==> config.mk <==
export PLATFORM = asap7
export DESIGN_NAME = hamming16t11d_dec_pipe
export DESIGN_NICKNAME = d
export VERILOG_FILES = /design/src/rtl/hamming16t11d_pkg.sv /design/src/rtl/hamming16t11d_syn.sv /design/src/rtl/hamming16t11d_dec_pipe.sv
export SDC_FILE = /design/constraint.sdc
export NUM_CORES = 1
export LEC_CHECK = 0
export BUFFER_PORTS_ARGS = -buffer_cell BUFx2_ASAP7_75t_R
export CORE_UTILIZATION = 25
export CORNER = BC
export DETAILED_ROUTE_END_ITERATION = 8
export GPL_TIMING_DRIVEN = 1
export HOLD_SLACK_MARGIN = 12.0
export PLACE_DENSITY = 0.43
export SLEW_MARGIN = 10
export SYNTH_ARGS = -nofsm -noshare
export SYNTH_HDL_FRONTEND = slang
export SYNTH_SLANG_ARGS = --single-unit
==> constraint.sdc <==
# times in ps, capacitances in fF
create_clock -name clk_i -period 510 [get_ports clk_i]
set_clock_uncertainty 5 [all_clocks]
set_input_delay 153 -clock clk_i [delete_from_list [all_inputs] [get_ports clk_i]]
set_output_delay 153 -clock clk_i [all_outputs]
set_load 1 [all_outputs]
==> src/rtl/hamming16t11d_pkg.sv <==
// rtl/hamming16t11d_pkg.sv - SECDED (16,11) constants, status type and codeword helpers
package hamming16t11d_pkg;

    localparam int DATA_W = 11;
    localparam int CW_W   = 16;
    localparam int SYN_W  = 4;

    // Codeword positions carrying data, LSB of the data word first
    localparam int DATA_POS [DATA_W] = '{3, 5, 6, 7, 9, 10, 11, 12, 13, 14, 15};

    typedef struct packed {
        logic             sec;
        logic             ded;
        logic [SYN_W-1:0] syndrome;
    } dec_status_t;

    function automatic logic [DATA_W-1:0] extract_data(input logic [CW_W-1:0] cw);
        logic [DATA_W-1:0] d;
        d = '0;
        for (int i = 0; i < DATA_W; i++) begin
            d[i] = cw[DATA_POS[i]];
        end
        return d;
    endfunction

    // XOR of the indices of all set bits equals the per-bit parity-group syndrome
    function automatic logic [SYN_W-1:0] calc_syndrome(input logic [CW_W-1:0] cw);
        logic [SYN_W-1:0] s;
        s = '0;
        for (int i = 1; i < CW_W; i++) begin
            if (cw[i]) begin
                s = s ^ SYN_W'(i);
            end
        end
        return s;
    endfunction

endpackage

==> src/rtl/hamming16t11d_syn.sv <==
// rtl/hamming16t11d_syn.sv - combinational syndrome and overall parity of a codeword
module hamming16t11d_syn
    import hamming16t11d_pkg::*;
(
    input  logic [CW_W-1:0]  hv_i,
    output logic [SYN_W-1:0] syn_o,
    output logic             par_o
);

    assign syn_o = calc_syndrome(hv_i);
    assign par_o = ^hv_i;

endmodule

==> src/rtl/hamming16t11d_dec_pipe.sv <==
// rtl/hamming16t11d_dec_pipe.sv - 2-stage elastic SECDED decoder with counters (optional HAMMING_DEC_ERRLOG_EN error log)
module hamming16t11d_dec_pipe
    import hamming16t11d_pkg::*;
#(
    parameter int CNT_WIDTH = 16
) (
    input  logic                 clk_i,
    input  logic                 rstn_i,
    input  logic                 valid_i,
    output logic                 ready_o,
    input  logic [15:0]          hv_i,
    output logic                 valid_o,
    input  logic                 ready_i,
    output logic [10:0]          data_o,
    output logic                 sec_o,
    output logic                 ded_o,
    output logic [3:0]           syndrome_o,
    input  logic                 clear_cnt_i,
    output logic [CNT_WIDTH-1:0] sec_cnt_o,
    output logic [CNT_WIDTH-1:0] ded_cnt_o
`ifdef HAMMING_DEC_ERRLOG_EN
    ,
    output logic                 errlog_valid_o,
    output logic [3:0]           errlog_syndrome_o,
    output logic                 errlog_ded_o,
    output logic [10:0]          errlog_data_o,
    input  logic                 errlog_clear_i
`endif
);

    localparam int N_STAGES = 2;

    if (N_STAGES != 2) begin : g_stage_check
        $fatal(1, "hamming16t11d_dec_pipe is built as a syndrome stage plus a correct stage");
    end

    logic              init_q, init_d;
    logic              s1_valid_q, s1_valid_d;
    logic [CW_W-1:0]   s1_hv_q, s1_hv_d;
    logic [SYN_W-1:0]  s1_syn_q, s1_syn_d;
    logic              s1_par_q, s1_par_d;
    logic              s2_valid_q, s2_valid_d;
    logic [DATA_W-1:0] s2_data_q, s2_data_d;
    dec_status_t       s2_stat_q, s2_stat_d;
    logic [CNT_WIDTH-1:0] sec_cnt_q, sec_cnt_d;
    logic [CNT_WIDTH-1:0] ded_cnt_q, ded_cnt_d;

    logic [SYN_W-1:0]  syn_w;
    logic              par_w;
    logic              s2_load, s1_advance, out_fire;
    logic [CW_W-1:0]   corrected;
    logic [DATA_W-1:0] dec_data;
    dec_status_t       dec_stat;

    hamming16t11d_syn u_syn (
        .hv_i  (hv_i),
        .syn_o (syn_w),
        .par_o (par_w)
    );

    // Handshake: a stage loads when empty or when its word leaves this cycle; ready held low until the cycle after reset release
    always_comb begin
        s2_load    = !s2_valid_q || ready_i;
        s1_advance = s1_valid_q && s2_load;
        ready_o    = init_q && (!s1_valid_q || s1_advance);
        out_fire   = s2_valid_q && ready_i;
    end

    // Correct stage: classify by overall parity and syndrome, flip the indicated bit on a single error
    always_comb begin
        corrected         = s1_hv_q;
        dec_stat          = '0;
        dec_stat.syndrome = s1_syn_q;
        if (s1_par_q) begin
            dec_stat.sec = 1'b1;
            if (s1_syn_q != '0) begin
                corrected[s1_syn_q] = ~corrected[s1_syn_q];
            end
        end else if (s1_syn_q != '0) begin
            dec_stat.ded = 1'b1;
        end
        dec_data = extract_data(corrected);
    end

    // Next state of both pipeline stages and the saturating event counters
    always_comb begin
        init_d     = 1'b1;
        s1_valid_d = s1_valid_q;
        s1_hv_d    = s1_hv_q;
        s1_syn_d   = s1_syn_q;
        s1_par_d   = s1_par_q;
        s2_valid_d = s2_valid_q;
        s2_data_d  = s2_data_q;
        s2_stat_d  = s2_stat_q;
        sec_cnt_d  = sec_cnt_q;
        ded_cnt_d  = ded_cnt_q;

        if (ready_o) begin
            s1_valid_d = valid_i;
            if (valid_i) begin
                s1_hv_d  = hv_i;
                s1_syn_d = syn_w;
                s1_par_d = par_w;
            end
        end

        if (s2_load) begin
            s2_valid_d = s1_valid_q;
        end
        if (s1_advance) begin
            s2_data_d = dec_data;
            s2_stat_d = dec_stat;
        end

        if (clear_cnt_i) begin
            sec_cnt_d = '0;
            ded_cnt_d = '0;
        end else if (out_fire) begin
            if (s2_stat_q.sec && !(&sec_cnt_q)) begin
                sec_cnt_d = sec_cnt_q + 1'b1;
            end
            if (s2_stat_q.ded && !(&ded_cnt_q)) begin
                ded_cnt_d = ded_cnt_q + 1'b1;
            end
        end
    end

    // Pipeline and counter registers; reset discards any in-flight words
    always_ff @(posedge clk_i or negedge rstn_i) begin
        if (!rstn_i) begin
            init_q     <= 1'b0;
            s1_valid_q <= 1'b0;
            s1_hv_q    <= '0;
            s1_syn_q   <= '0;
            s1_par_q   <= 1'b0;
            s2_valid_q <= 1'b0;
            s2_data_q  <= '0;
            s2_stat_q  <= '0;
            sec_cnt_q  <= '0;
            ded_cnt_q  <= '0;
        end else begin
            init_q     <= init_d;
            s1_valid_q <= s1_valid_d;
            s1_hv_q    <= s1_hv_d;
            s1_syn_q   <= s1_syn_d;
            s1_par_q   <= s1_par_d;
            s2_valid_q <= s2_valid_d;
            s2_data_q  <= s2_data_d;
            s2_stat_q  <= s2_stat_d;
            sec_cnt_q  <= sec_cnt_d;
            ded_cnt_q  <= ded_cnt_d;
        end
    end

    assign valid_o    = s2_valid_q;
    assign data_o     = s2_data_q;
    assign sec_o      = s2_stat_q.sec;
    assign ded_o      = s2_stat_q.ded;
    assign syndrome_o = s2_stat_q.syndrome;
    assign sec_cnt_o  = sec_cnt_q;
    assign ded_cnt_o  = ded_cnt_q;

`ifdef HAMMING_DEC_ERRLOG_EN
    logic [DATA_W-1:0] s2_raw_q, s2_raw_d;
    logic              elog_valid_q, elog_valid_d;
    logic [SYN_W-1:0]  elog_syn_q, elog_syn_d;
    logic              elog_ded_q, elog_ded_d;
    logic [DATA_W-1:0] elog_data_q, elog_data_d;

    // Sticky log of the first erroneous output word; clear takes priority over capture
    always_comb begin
        s2_raw_d     = s2_raw_q;
        elog_valid_d = elog_valid_q;
        elog_syn_d   = elog_syn_q;
        elog_ded_d   = elog_ded_q;
        elog_data_d  = elog_data_q;
        if (s1_advance) begin
            s2_raw_d = extract_data(s1_hv_q);
        end
        if (errlog_clear_i) begin
            elog_valid_d = 1'b0;
            elog_syn_d   = '0;
            elog_ded_d   = 1'b0;
            elog_data_d  = '0;
        end else if (!elog_valid_q && out_fire && (s2_stat_q.sec || s2_stat_q.ded)) begin
            elog_valid_d = 1'b1;
            elog_syn_d   = s2_stat_q.syndrome;
            elog_ded_d   = s2_stat_q.ded;
            elog_data_d  = s2_raw_q;
        end
    end

    // Error log registers
    always_ff @(posedge clk_i or negedge rstn_i) begin
        if (!rstn_i) begin
            s2_raw_q     <= '0;
            elog_valid_q <= 1'b0;
            elog_syn_q   <= '0;
            elog_ded_q   <= 1'b0;
            elog_data_q  <= '0;
        end else begin
            s2_raw_q     <= s2_raw_d;
            elog_valid_q <= elog_valid_d;
            elog_syn_q   <= elog_syn_d;
            elog_ded_q   <= elog_ded_d;
            elog_data_q  <= elog_data_d;
        end
    end

    assign errlog_valid_o    = elog_valid_q;
    assign errlog_syndrome_o = elog_syn_q;
    assign errlog_ded_o      = elog_ded_q;
    assign errlog_data_o     = elog_data_q;
`endif

endmodule

Word-level counts from Yosys, hierarchy flattened:

Cells that the tools add are included.

* register bits after elaboration: 73
* input bits: 21
* output and inout port bits: 51
* word-level logic and storage cells: 84

* add/sub/neg operators: 2
* order comparisons: 2
* multiplexer cells: 31
* bitwise operators: 15
* reductions and logical operators: 22

Operators with widths (number)
* $mux 16: 8
* $add 16x1->16 const B: 2
* $mux 4: 8
* $reduce_and 16->1: 2
* $bwmux 16: 1
* $reduce_xor 16->1: 1
* $mux 3: 4
* $not 2->2: 6
* $not 3->3: 4
* $logic_and 1x1->1: 6
* $mux 1: 6
* $reduce_and 2->1: 3
* $reduce_bool 2->1: 3
* $lt 4x5->1 const B: 1
* $bmux 1 s4: 1
* $demux 1 s4: 1
* $ge 4x1->1 const B: 1
* $logic_not 1->1: 4
* $mux 2: 2
* $not 4->4: 1
* $reduce_bool 4->1: 1
* $not 1->1 const A: 3
* $logic_or 1x1->1: 2
* $not 1->1: 1

Longest topological paths before layout:

Gate-level depths: netlist of the first run.

* word-level depth: 26
* mapped depth: 8
* depth with buffers taken out: 6

Modules after synthesis:

From an unflattened synthesis of the first run, not the netlist that was laid out.

* cells, all modules: 433
* area total of the unflattened synthesis: 61.732 um^2

Modules (own cells, without submodules)
* hamming16t11d_dec_pipe: times used 1, cells each 407, area each 57.474 um^2, sequential area each 27.673 um^2
* hamming16t11d_syn: times used 1, cells each 26, area each 4.257 um^2, sequential area each 0.000 um^2

Worst setup path after synthesis of the first run:

Ideal clock, no wire load.

* kind: input to output
* start point: input ready_i
* end point: output ready_o
* data arrival time: 220.6 ps
* setup slack: 131.4 ps
* stages: 3
* buffers on the path: 1
* cells stage by stage: NOR2x1 > AOI21x1 > BUFx2

* cells in the longest elaborated chain, start to end: 4

Ends and longest elaborated chain
* start, declared: RTL line hamming16t11d_dec_pipe.sv:13 `input logic ready_i,`
* $logic_or 1x1->1: RTL line hamming16t11d_dec_pipe.sv:63 `s2_load = !s2_valid_q || ready_i;`
* $logic_and 1x1->1: RTL line hamming16t11d_dec_pipe.sv:64 `s1_advance = s1_valid_q && s2_load;`
* $logic_or 1x1->1: RTL line hamming16t11d_dec_pipe.sv:65 `ready_o = init_q && (!s1_valid_q || s1_advance);`
* $logic_and 1x1->1: RTL line hamming16t11d_dec_pipe.sv:65
* end, declared: RTL line hamming16t11d_dec_pipe.sv:10 `output logic ready_o,`

No other way between the ends.

Worst setup path after layout of the first run:

Ends and elaborated chain as after synthesis.

==> results by stage, run 1 <==
Run status:
- The flow ran to the end, and the final reports show no timing, DRC or antenna violations.

Placed design:
- The number of buffers added on ports is slightly above 70.
- The congestion estimate from routability-driven global placement came to 0.5309.
- The wire-length estimate of the detail-placed layout is 999.5 um.

Synthesis:
- The cell with the most instances after synthesis is DFFASRHQNx1_ASAP7_75t_R.
- The synthesized design spends more area on one cell type than any other, namely DFFASRHQNx1_ASAP7_75t_R.
- Among all flip-flop cells after synthesis, the most frequent one is DFFASRHQNx1_ASAP7_75t_R.
- The synthesized design contains 73 register bits.
- The cell count after synthesis is 439.
- By count the netlist is led by DFFASRHQNx1_ASAP7_75t_R, INVx1_ASAP7_75t_R, NAND2x1_ASAP7_75t_R, AND3x1_ASAP7_75t_R, OR3x1_ASAP7_75t_R.
- In this run the biggest area consumer among cell types represents between 40% and 50% of the synthesized area.
- The total of warnings raised by yosys is 1.
- Yosys attributes the largest share of cell area to DFFASRHQNx1_ASAP7_75t_R, XNOR2x2_ASAP7_75t_R, NAND2x1_ASAP7_75t_R.
- The synthesized area per cell is 0.1392 sq um.
- The count of unique library cells instantiated by Yosys is 32.
- The post-synthesis sequential area ratio is 45.29%.
- The share of flip-flops with an asynchronous set or reset is 100.0%.
- In this run the cell area of the synthesized design comes to 61.11 sq um.

Final layout:
- Cells with a size suffix above 1 make up 29.46% of the layout.
- The relative area change from synthesis to final layout is 19.59%.
- The final layout contains 595 nets.
- The number of diodes is 0.
- The utilization after layout is 30.43%.

Flow run:
- The tool flagged a number of max-cap violations equal to 0.

Worst setup path:
- The source of the worst register-to-register timing path is s1_syn_q[1].
- STA puts the critical path data required time at 352 ps.
- The critical path in this run is classified as in2out.
- Across all register-to-register paths, the minimum setup slack is 253 ps.
- The path depth of the worst reg2reg path is 5.
- The element type at the critical path end is an output port.
- Of all nets on the critical path, the largest fanout is 14.
- Data arrives at the worst endpoint at 266 ps.
- The end of the worst register-to-register path is data_o[7].
- The worst setup path is launched from an input port.

Clock tree:
- The number of sinks on the clock net is 73.
- The CTS tree is done.
- The H-tree was split into 3 levels.
- Once the clock tree was built, the resizer swapped 0 gates to a different size.
- For the worst-skew pair, the clock arrives at the later sink with an insertion delay of approximately 49 ps.
- After clock tree synthesis, the clock-pin slew on the worst setup and hold paths is 15 ps.
- Buffers inserted during clock tree synthesis total 9.
- The number of hold buffers added after cts is 0.
- The cell at the root of the clock tree is BUFx4_ASAP7_75t_R.
- The longest clock path from root to sink contains 2 buffers.
- The number of setup buffers added after CTS is 0.

Detailed routing:
- The initial detailed-routing violation count is 89.
- The final wirelength is 1295 um.
- The count of antenna-violating nets left after detailed routing is 0.
- Before antenna repair, the detailed router went through 4 iterations.
- The via count normalized by instance count is 6.055.
- After detailed routing, the average wire length per cell comes to 1.874 um.
- The via count is 4,184.
- The post-route DRC violation count is 0.

Pwr:
- The maximum vdd drop is ~1.8 mV.
- The analysis attributes to cell leakage a power of ~0.035 uW.
- Power spread over the standard cell area amounts to 8980 nW/um^2.

GRT:
- The first global-routing pass estimated 2048 um of wire.
- The overall routing resource usage is about 5.3%.
- Entering global routing, the biggest net connects 56 pins.
- The number of global-route vias before repair is 3,961.
- The total congestion overflow is 0.

STA:
- The post-route minimum period is approximately 420 ps.
- The count of pins over their slew limit is 0.
- The maximum frequency from static timing analysis is 2356 MHz.
- The worst path uses 83.21% of the clock period.
- Setup repair after global routing left no endpoint under its margin.
- The slew at the pin closest to its max-slew limit is roughly 180 ps.
- The count of endpoints failing hold in the final timing report came to 0.
- The worst relative slew slack is 42.28%.
- Summed over all failing endpoints, the final setup total negative slack is 0 ps.
- The number of endpoints failing setup at the final stage is 0.

Floorplanning:
- The area of the die is 310.9 sq um.
- The number of ports placed on the die boundary is 72.
- The starting density of the core is 25.44%.
- The core region is 240.2 sq um.
- The floorplan die width is 17.63 um.
- The number of core rows is 57.
- Measured along the y axis, the die boundary spans around 18 um.

Worst hold path:
- Counting instances, the worst hold path has a depth of 1.
- The min-delay analysis places its worst path in the category reg2reg.
- The worst hold path terminates at data_o[4].
- The startpoint of the lowest-slack hold path is data_o[4].
==> critical path: stages <==
cell and delay (ps):
BUFx2_ASAP7_75t_R 13, NOR2x1_ASAP7_75t_R 24, AOI21x1_ASAP7_75t_R 45, BUFx2_ASAP7_75t_R 25
==> cells by family after synthesis <==
logic type | share of synthesized area, %
AOI/OAI and AO/OA | 13.27
xor gates and xnor gates | 9.019
buffers and inverters | 7.826
DFF | 45.29
other | 0.07158
and+or+nand+nor | 24.53
==> flip-flops by register name (all words and copies together) (netlist names) <==
| signal | count |
|---|---|
| s1_syn_q | 4 |
| s1_valid_q | 1 |
| data_o | 11 |
| init_q | 1 |
| sec_o | 1 |
| valid_o | 1 |
| syndrome_o | 4 |
| sec_cnt_o | 16 |
| ded_cnt_o | 16 |
| s1_hv_q | 16 |
| s1_par_q | 1 |
| ded_o | 1 |
==> routing by layer <==
metal	part of all wire, %	vias to the layer above	wire length, um	track usage, %
M7	0	-	0	0
M6	0	0	0	0
M5	3.0	0	39	1.720
M4	6.5	43	84	1.802
M3	46	163	591	9.534
M2	45	2358	580	12.84
M1	-	1620	-	-
==> worst max path at each step <==
stage,endpoint,slack [ps],from,cells after the start
6_report,ready_o,86,ready_i,4
5_1_grt,ready_o,81,ready_i,4
4_1_cts,ready_o,86,ready_i,4
3_5_place_dp,ready_o,87,ready_i,4
3_3_place_gp,ready_o,87,ready_i,4
2_1_floorplan,ready_o,131,ready_i,3
==> cell usage in the layout (no fill, tap or decap), types with 4 or more instances in the layout <==
cell type                netlist  final
AND2x2_ASAP7_75t_R             6      6
BUFx4_ASAP7_75t_R              0      9
NAND2x1_ASAP7_75t_R           36     36
AO21x1_ASAP7_75t_R            27     27
OR4x1_ASAP7_75t_R             10     10
XNOR2x2_ASAP7_75t_R           27     27
OAI22x1_ASAP7_75t_R            7      7
AND3x1_ASAP7_75t_R            35     35
OAI21x1_ASAP7_75t_R           12     12
XNOR2x1_ASAP7_75t_R            4      4
DFFASRHQNx1_ASAP7_75t_R       73     73
OR2x2_ASAP7_75t_R             15     15
OR5x1_ASAP7_75t_R              4      4
NOR2x1_ASAP7_75t_R            15     15
OA21x2_ASAP7_75t_R            14     14
BUFx2_ASAP7_75t_R             18     71
OA211x2_ASAP7_75t_R            9      9
INVx1_ASAP7_75t_R             70     70
AOI21x1_ASAP7_75t_R            5      5
OR3x1_ASAP7_75t_R             28     28
TIEHIx1_ASAP7_75t_R            1     74
==> stage by stage <==
stage          area (sq um)  setup slack (ps)  hold slack, ps  total power (uW)  std cells
4_1_cts               73.08             86.29           33.58             664.0        691
6_report              73.08             85.63           33.14             656.2        691
3_3_place_gp          71.25             86.50           33.34             502.6        677
2_1_floorplan         64.30             131.4           31.87             448.1        512
3_5_place_dp          71.25             86.61           33.43             503.3        677
5_1_grt               73.08             80.88           34.65             684.8        691
==> power breakdown <==
part / leakage [uW] / internal (uW) / switching [uW]
registers: 0.00798 / 213 / 41.0
logic: 0.0260 / 121 / 120
clock network: 0.00151 / 87.0 / 74.2
total: 0.0355 / 421 / 235
==> area by class of cell <==
class / instances / area, sq um
Clock buffer: 13 / 1.735
Clock inverter: 1 / 0.08748
Fill cell: 1175 / 167.1
Inverter: 70 / 3.062
Multi-Input combinational cell: 273 / 28.61
Sequential cell: 73 / 27.67
Tap cell: 114 / 3.324
Tie cell: 74 / 3.237
Timing Repair Buffer: 73 / 5.351
Power figures use the tool's default switching activity.
==> run 2, diff against run 1 <==
--- a/config.mk
+++ b/config.mk
@@ -11,7 +11,7 @@
 export DETAILED_ROUTE_END_ITERATION = 8
 export GPL_TIMING_DRIVEN = 1
 export HOLD_SLACK_MARGIN = 12.0
-export PLACE_DENSITY = 0.43
+export PLACE_DENSITY = 0.45
 export SLEW_MARGIN = 10
 export SYNTH_ARGS = -nofsm -noshare
 export SYNTH_HDL_FRONTEND = slang
==> constraint.sdc (replaced) <==
# times in ps, capacitances in fF
create_clock -name clk_i -period 380 [get_ports clk_i]
set_clock_uncertainty 5 [all_clocks]
set_input_delay 114 -clock clk_i [delete_from_list [all_inputs] [get_ports clk_i]]
set_output_delay 114 -clock clk_i [all_outputs]
set_load 1 [all_outputs]
==> results by stage, run 2 (same netlist as run 1, synthesis figures left out) <==
STA:
- The count of endpoints failing hold in the final timing report was 0 (unchanged).
- The worst setup margin is 54.38 ps (-31.25 ps).
- Counting I/O delays and the setup requirement, the final critical path takes 325.6 ps.
- The number of endpoints failing setup at the final stage was 0 (unchanged).
- The maximum frequency from static timing analysis is 3071 MHz.
- The slew at the pin closest to its max-slew limit is 159.7 ps (-24.97 ps).
- The count of pins over their slew limit is 0 (unchanged).
- The worst hold slack across all endpoints came to 33.81 ps (+0.6756 ps).
- The setup TNS is 0 ps (unchanged).
- The worst relative slew slack came to 50.09% (+7.8 points).
- Setup repair after global routing left no endpoint under its margin.
- The final cycle utilization of the critical path is 85.69%.

GRT:
- The overall routing resource usage came to 5.147% (-0.10 points).
- The global-route layer with the greatest usage is M2.
- The first-pass GRT wire length is 2005 um (-2.1%).
- The total congestion overflow is 0 (unchanged).
- The number of global-route vias before repair was 3,943 (-0.45%).
- The fraction of M2 tracks used by global routing was 12.18% (-0.66 points).
- The global-route M4 utilization is 1.790% (-0.013 points).
- The largest net degree at the start of global routing is 32 (-43%).
- The M3 track utilization from global routing is 9.563% (+0.029 points).

Worst setup path:
- The critical path is of the in2out type.
- The highest net fanout along the worst path is 9 (-5).
- The worst setup path is captured at an output port.
- The required time of the critical path is 261 ps (-91 ps).
- The endpoint arrival time on the critical path came to 207 ps (-60 ps).
- The element type at the critical path start is an input port.

Clock tree:
- The count of cells resized by post-cts repair is 0 (unchanged).
- The H-tree depth is 3 (unchanged).
- The CTS tree is done.
- The number of sinks on the clock net was 73 (unchanged).
- The clock-pin slew on the worst setup and hold paths was 17 ps (+2 ps).
- The insertion delay to the later sink of the worst-skew pair is 48 ps (about the same).
- The buffer depth of the longest clock path was 2 (unchanged).
- The number of hold buffers added after cts is 0 (unchanged).
- The number of CTS-inserted buffers came to 9 (unchanged).
- The total setup buffers inserted after CTS is 0 (unchanged).
- The root buffer cell chosen for the clock tree is BUFx4_ASAP7_75t_R.

Pwr:
- The power density normalized to cell area is 12,080 nW/um^2 (+35%).
- The leakage power total came to 0.03569 uW (+0.58%).
- The maximum vdd drop was 2.998 mV (+67%).
- The overall power of the completed layout is 886.2 uW (+35%).

Floorplanning:
- The floorplan die width is 17.63 um (unchanged).
- The number of core rows is 57 (unchanged).
- The area of the die is 310.9 sq um (unchanged).
- The starting density of the core is 25.44% (unchanged).
- The area of the core is 240.2 sq um (unchanged).
- The die span in y is 17.63 um (unchanged).
- The number of ports placed on the die boundary is 72 (unchanged).

Final layout:
- The commonest non-fill, non-tap cell in the layout is TIEHIx1_ASAP7_75t_R.
- The number of fill cells is 1,195 (+1.7%).
- The net total in the final layout is 597 (+0.34%).
- The area of the multi-input gates was 28.61 sq um (unchanged).
- Leaving out fill and tap cells, the most frequent cells in the layout are TIEHIx1_ASAP7_75t_R, DFFASRHQNx1_ASAP7_75t_R, BUFx2_ASAP7_75t_R.
- The number of diodes is 0 (unchanged).
- The sequential cell area is 27.67 sq um (unchanged).
- The proportion of layout cells with a drive suffix above 1 is 29.95% (+0.49 points).
- Compared with the post-synthesis result, the final layout area differs by 20.07%.

Placed design:
- The number of buffers added on ports is 71 (unchanged).
- The worst setup timing slack at the placement stage is 54.46 ps (-32.15 ps).
- The final HPWL from detailed placement was 1012 um (+1.2%).
- The placer's final routability congestion estimate is 0.5263 (-0.87%).

Detailed routing:
- The routed wire length per instance came to 1.826 um (-2.6%).
- The final wirelength was 1269 um (-2.0%).
- The detailed-routing iteration count for the pre-antenna-repair pass is 3 (-1).
- The via count is 4,198 (+0.33%).
- The initial detailed-routing violation count is 79 (-11%).
- The via count normalized by instance count is 6.040 (-0.24%).
- The post-route DRC violation count is 0 (unchanged).
- The count of antenna-violating nets left after detailed routing came to 0 (unchanged).

Flow run:
- The count of max-cap constraint violations is 0 (unchanged).

Worst hold path:
- The type of the worst min-delay path is reg2reg.

Run status:
- The flow ran to the end, and the final reports show no timing, DRC or antenna violations.
run 2: cell count changes in the layout (fill, tap and decap cells not counted), sizes merged:
| cell | change |
|---|---|
| INV | +3 |
| BUF | +1 |
run 2: through the flow:
step	cells	util (%)	cell area, sq um
6_report	695	30.55	73.37
5_1_grt	695	30.55	73.37
4_1_cts	695	30.55	73.37
3_5_place_dp	679	29.74	71.43
3_3_place_gp	679	29.74	71.43
2_1_floorplan	512	-	64.30
run 2: report_power, final:
part / switching, uW / internal [uW]
Clock: 110 / 111
Combinational: 161 / 164
Sequential: 54.5 / 285
Total: 326 / 560
run 2: final timing paths:
kind                              start             to  slack [ps]  cells past startpoint
max                             ready_i        ready_o          54                      4
min                           data_o[4]      data_o[4]          34                      1
max reg2reg                ded_cnt_o[1]  ded_cnt_o[15]         123                      6
min reg2reg                   data_o[4]      data_o[4]          34                      1
max in group asynchronous        rstn_i      data_o[9]         231                      2
min in group asynchronous        rstn_i   ded_cnt_o[1]          67                      1
run 2: cell type report:
| class | count | share of cell area, % |
|---|---|---|
| Clock buffer | 12 | 2.126 |
| Clock inverter | 4 | 0.5167 |
| Inverter | 70 | 4.173 |
| Multi-Input combinational cell | 273 | 38.99 |
| Sequential cell | 73 | 37.72 |
| Tap cell | 114 | 4.531 |
| Tie cell | 74 | 4.412 |
| Timing Repair Buffer | 75 | 7.532 |
run 2: worst max-delay path, stage by stage:
cell	delay, ps
BUFx2_ASAP7_75t_R	13
NOR2x1_ASAP7_75t_R	23
AOI21x1_ASAP7_75t_R	31
BUFx2_ASAP7_75t_R	22
run 2: metal layers:
layer	up-vias	wire length (um)
M7	-	0
M6	0	0
M5	0	40
M4	43	88
M3	170	588
M2	2356	551
M1	1629	-
==> run 3, diff against run 2 <==
--- a/config.mk
+++ b/config.mk
@@ -12,6 +12,7 @@
 export GPL_TIMING_DRIVEN = 1
 export HOLD_SLACK_MARGIN = 12.0
 export PLACE_DENSITY = 0.45
+export RECOVER_POWER = 25
 export SLEW_MARGIN = 10
 export SYNTH_ARGS = -nofsm -noshare
 export SYNTH_HDL_FRONTEND = slang
==> results by stage, run 3 (same netlist as run 1, synthesis figures left out) <==
Worst setup path:
- Counting stages on the worst path, the most repeated cell is BUFx2_ASAP7_75t_R.
- The signal on the critical path passes through BUFx2 > NOR2x1 > AOI21x1 > BUFx2.
- The element type at the critical path start is an input port.
- The cell class contributing the biggest share of worst-path delay is buffers and inverters.
- The source of the worst register-to-register timing path is ded_cnt_o[1].
- The critical path is of the in2out type.
- The endpoint arrival time on the critical path is 207 ps (about the same).
- The largest incremental delay on the critical path is 31 ps (about the same).
- The critical path launch point is ready_i.
- The buffering stage count on the worst path with inverters included was 2 (unchanged).
- The slowest stage of the critical path is the AOI21x1_ASAP7_75t_R cell.
- The highest net fanout along the worst path is 9 (unchanged).
- The required time of the critical path came to 261 ps (about the same).
- The element type at the critical path end is an output port.

Final layout:
- The top cell types in the final layout, fill and taps aside, are TIEHIx1_ASAP7_75t_R, DFFASRHQNx1_ASAP7_75t_R, BUFx2_ASAP7_75t_R.
- The number of fill cells is 1,195 (unchanged).
- The net total in the final layout is 597 (unchanged).
- The proportion of layout cells with a drive suffix above 1 is 29.95% (unchanged).
- The relative area change from synthesis to final layout came to 20.02% (about the same).
- The commonest non-fill, non-tap cell in the layout is TIEHIx1_ASAP7_75t_R.
- The sequential cell area is 27.67 sq um (unchanged).
- The number of diodes is 0 (unchanged).
- The area of the multi-input gates is 28.61 sq um (unchanged).

STA:
- The final cycle utilization of the critical path was 85.69% (unchanged).
- The maximum frequency from static timing analysis is 3071 MHz (unchanged).
- The setup TNS was 0 ps (unchanged).
- The slew at the pin closest to its max-slew limit came to 159.7 ps (unchanged).
- Setup repair after global routing left no endpoint under its margin.
- The count of endpoints failing hold in the final timing report is 0 (unchanged).
- The post-route minimum period is 325.6 ps (unchanged).
- The number of endpoints failing setup at the final stage came to 0 (unchanged).
- The worst relative slew slack is 50.09% (unchanged).
- The worst setup margin is 54.38 ps (unchanged).
- The count of pins over their slew limit is 0 (unchanged).

Placed design:
- The final HPWL from detailed placement is 1012 um (unchanged).
- The worst setup timing slack at the placement stage is 54.46 ps (unchanged).
- The number of buffers added on ports came to 71 (unchanged).
- The placer's final routability congestion estimate is 0.5263 (unchanged).

Detailed routing:
- The via count normalized by instance count is 6.037 (about the same).
- The initial detailed-routing violation count is 79 (unchanged).
- The via count came to 4,196 (-0.048%).
- The post-route DRC violation count is 0 (unchanged).
- The routed wire length per instance is 1.826 um (unchanged).
- The highest metal layer with signal wires is M5.
- The M3 wirelength from detailed routing came to 588 um (unchanged).
- The detailed-routing iteration count for the pre-antenna-repair pass is 3 (unchanged).
- The wire length on M4 is 88 um (unchanged).
- The M2 wire length is 551 um (unchanged).
- The count of antenna-violating nets left after detailed routing is 0 (unchanged).
- The final wirelength is 1269 um (unchanged).

Clock tree:
- The number of CTS-inserted buffers is 9 (unchanged).
- The insertion delay to the later sink of the worst-skew pair is 48 ps (about the same).
- The clock-pin slew on the worst setup and hold paths came to 17 ps (about the same).
- The total setup buffers inserted after CTS is 0 (unchanged).
- The number of sinks on the clock net was 73 (unchanged).
- The number of hold buffers added after cts is 0 (unchanged).
- The count of cells resized by post-cts repair is 0 (unchanged).
- The H-tree depth came to 3 (unchanged).
- The buffer depth of the longest clock path is 2 (unchanged).
- TritonCTS built the clock tree.
- The root buffer cell chosen for the clock tree is BUFx4_ASAP7_75t_R.

Floorplanning:
- The area of the die came to 310.9 sq um (unchanged).
- The area of the core came to 240.2 sq um (unchanged).
- The number of ports placed on the die boundary is 72 (unchanged).
- The die span in y was 17.63 um (unchanged).
- The number of core rows was 57 (unchanged).
- The floorplan die width came to 17.63 um (unchanged).
- The starting density of the core came to 25.44% (unchanged).

GRT:
- The number of global-route vias before repair came to 3,943 (unchanged).
- The first-pass GRT wire length came to 2005 um (unchanged).
- The largest net degree at the start of global routing is 32 (unchanged).
- The overall routing resource usage is 5.147% (unchanged).
- The total congestion overflow is 0 (unchanged).

Run status:
- The flow ran to the end, and the final reports show no timing, DRC or antenna violations.

Pwr:
- The maximum vdd drop is 2.998 mV (about the same).
- The power density normalized to cell area is 12,080 nW/um^2 (about the same).
- The leakage power total came to 0.03564 uW (-0.12%).

Worst hold path:
- The type of the worst min-delay path is reg2reg.
- In this run the most critical hold path is launched from data_o[4].

Flow run:
- The count of max-cap constraint violations came to 0 (unchanged).
run 3: layout make-up:
| class | count | area share [%] |
|---|---|---|
| inverter | 70 | 4.175 |
| timing repair buffer | 75 | 7.495 |
| clock buffer | 12 | 2.127 |
| sequential | 73 | 37.73 |
| multi-input combinational | 273 | 39.01 |
| tie | 74 | 4.414 |
| clock inverter | 4 | 0.5169 |
| tap | 114 | 4.533 |
run 3: final timing paths:
kind / to / slack, ps / cells after the start
min: data_o[4] / 34 / 1
max in group asynchronous: data_o[9] / 217 / 2
min in group asynchronous: ded_cnt_o[1] / 67 / 1
min reg2reg: data_o[4] / 34 / 1
max: ready_o / 54 / 4
max reg2reg: ded_cnt_o[15] / 123 / 6
run 3: worst register-to-register path, delay by kind of cell, from the launching register on:
family	cells	stage delay, ps
and+or+nand+nor	5	175
AOI/OAI and AO/OA	1	7
DFF	1	56
run 3: metrics by stage:
stage | cell area, sq um | utilization (%) | total power, uW | hold WS [ps] | std cells
6_report | 73.34 | 30.53 | 886.1 | 33.81 | 695
5_1_grt | 73.34 | 30.53 | 924.1 | 35.10 | 695
4_1_cts | 73.37 | 30.55 | 896.5 | 34.12 | 695
3_5_place_dp | 71.43 | 29.74 | 676.5 | 34.06 | 679
3_3_place_gp | 71.43 | 29.74 | 675.2 | 33.67 | 679
2_1_floorplan | 64.30 | - | 601.3 | 31.87 | 512
run 3: routing by layer:
layer,vias to the layer above,GRT usage [%]
M7,-,0
M6,0,0
M5,0,1.839
M4,43,1.790
M3,170,9.563
M2,2354,12.18
M1,1629,-
run 3: report_power, final:
group	internal (uW)	total [uW]	switching [uW]
registers	285	340	54.5
clock network	111	221	110
logic	164	325	161
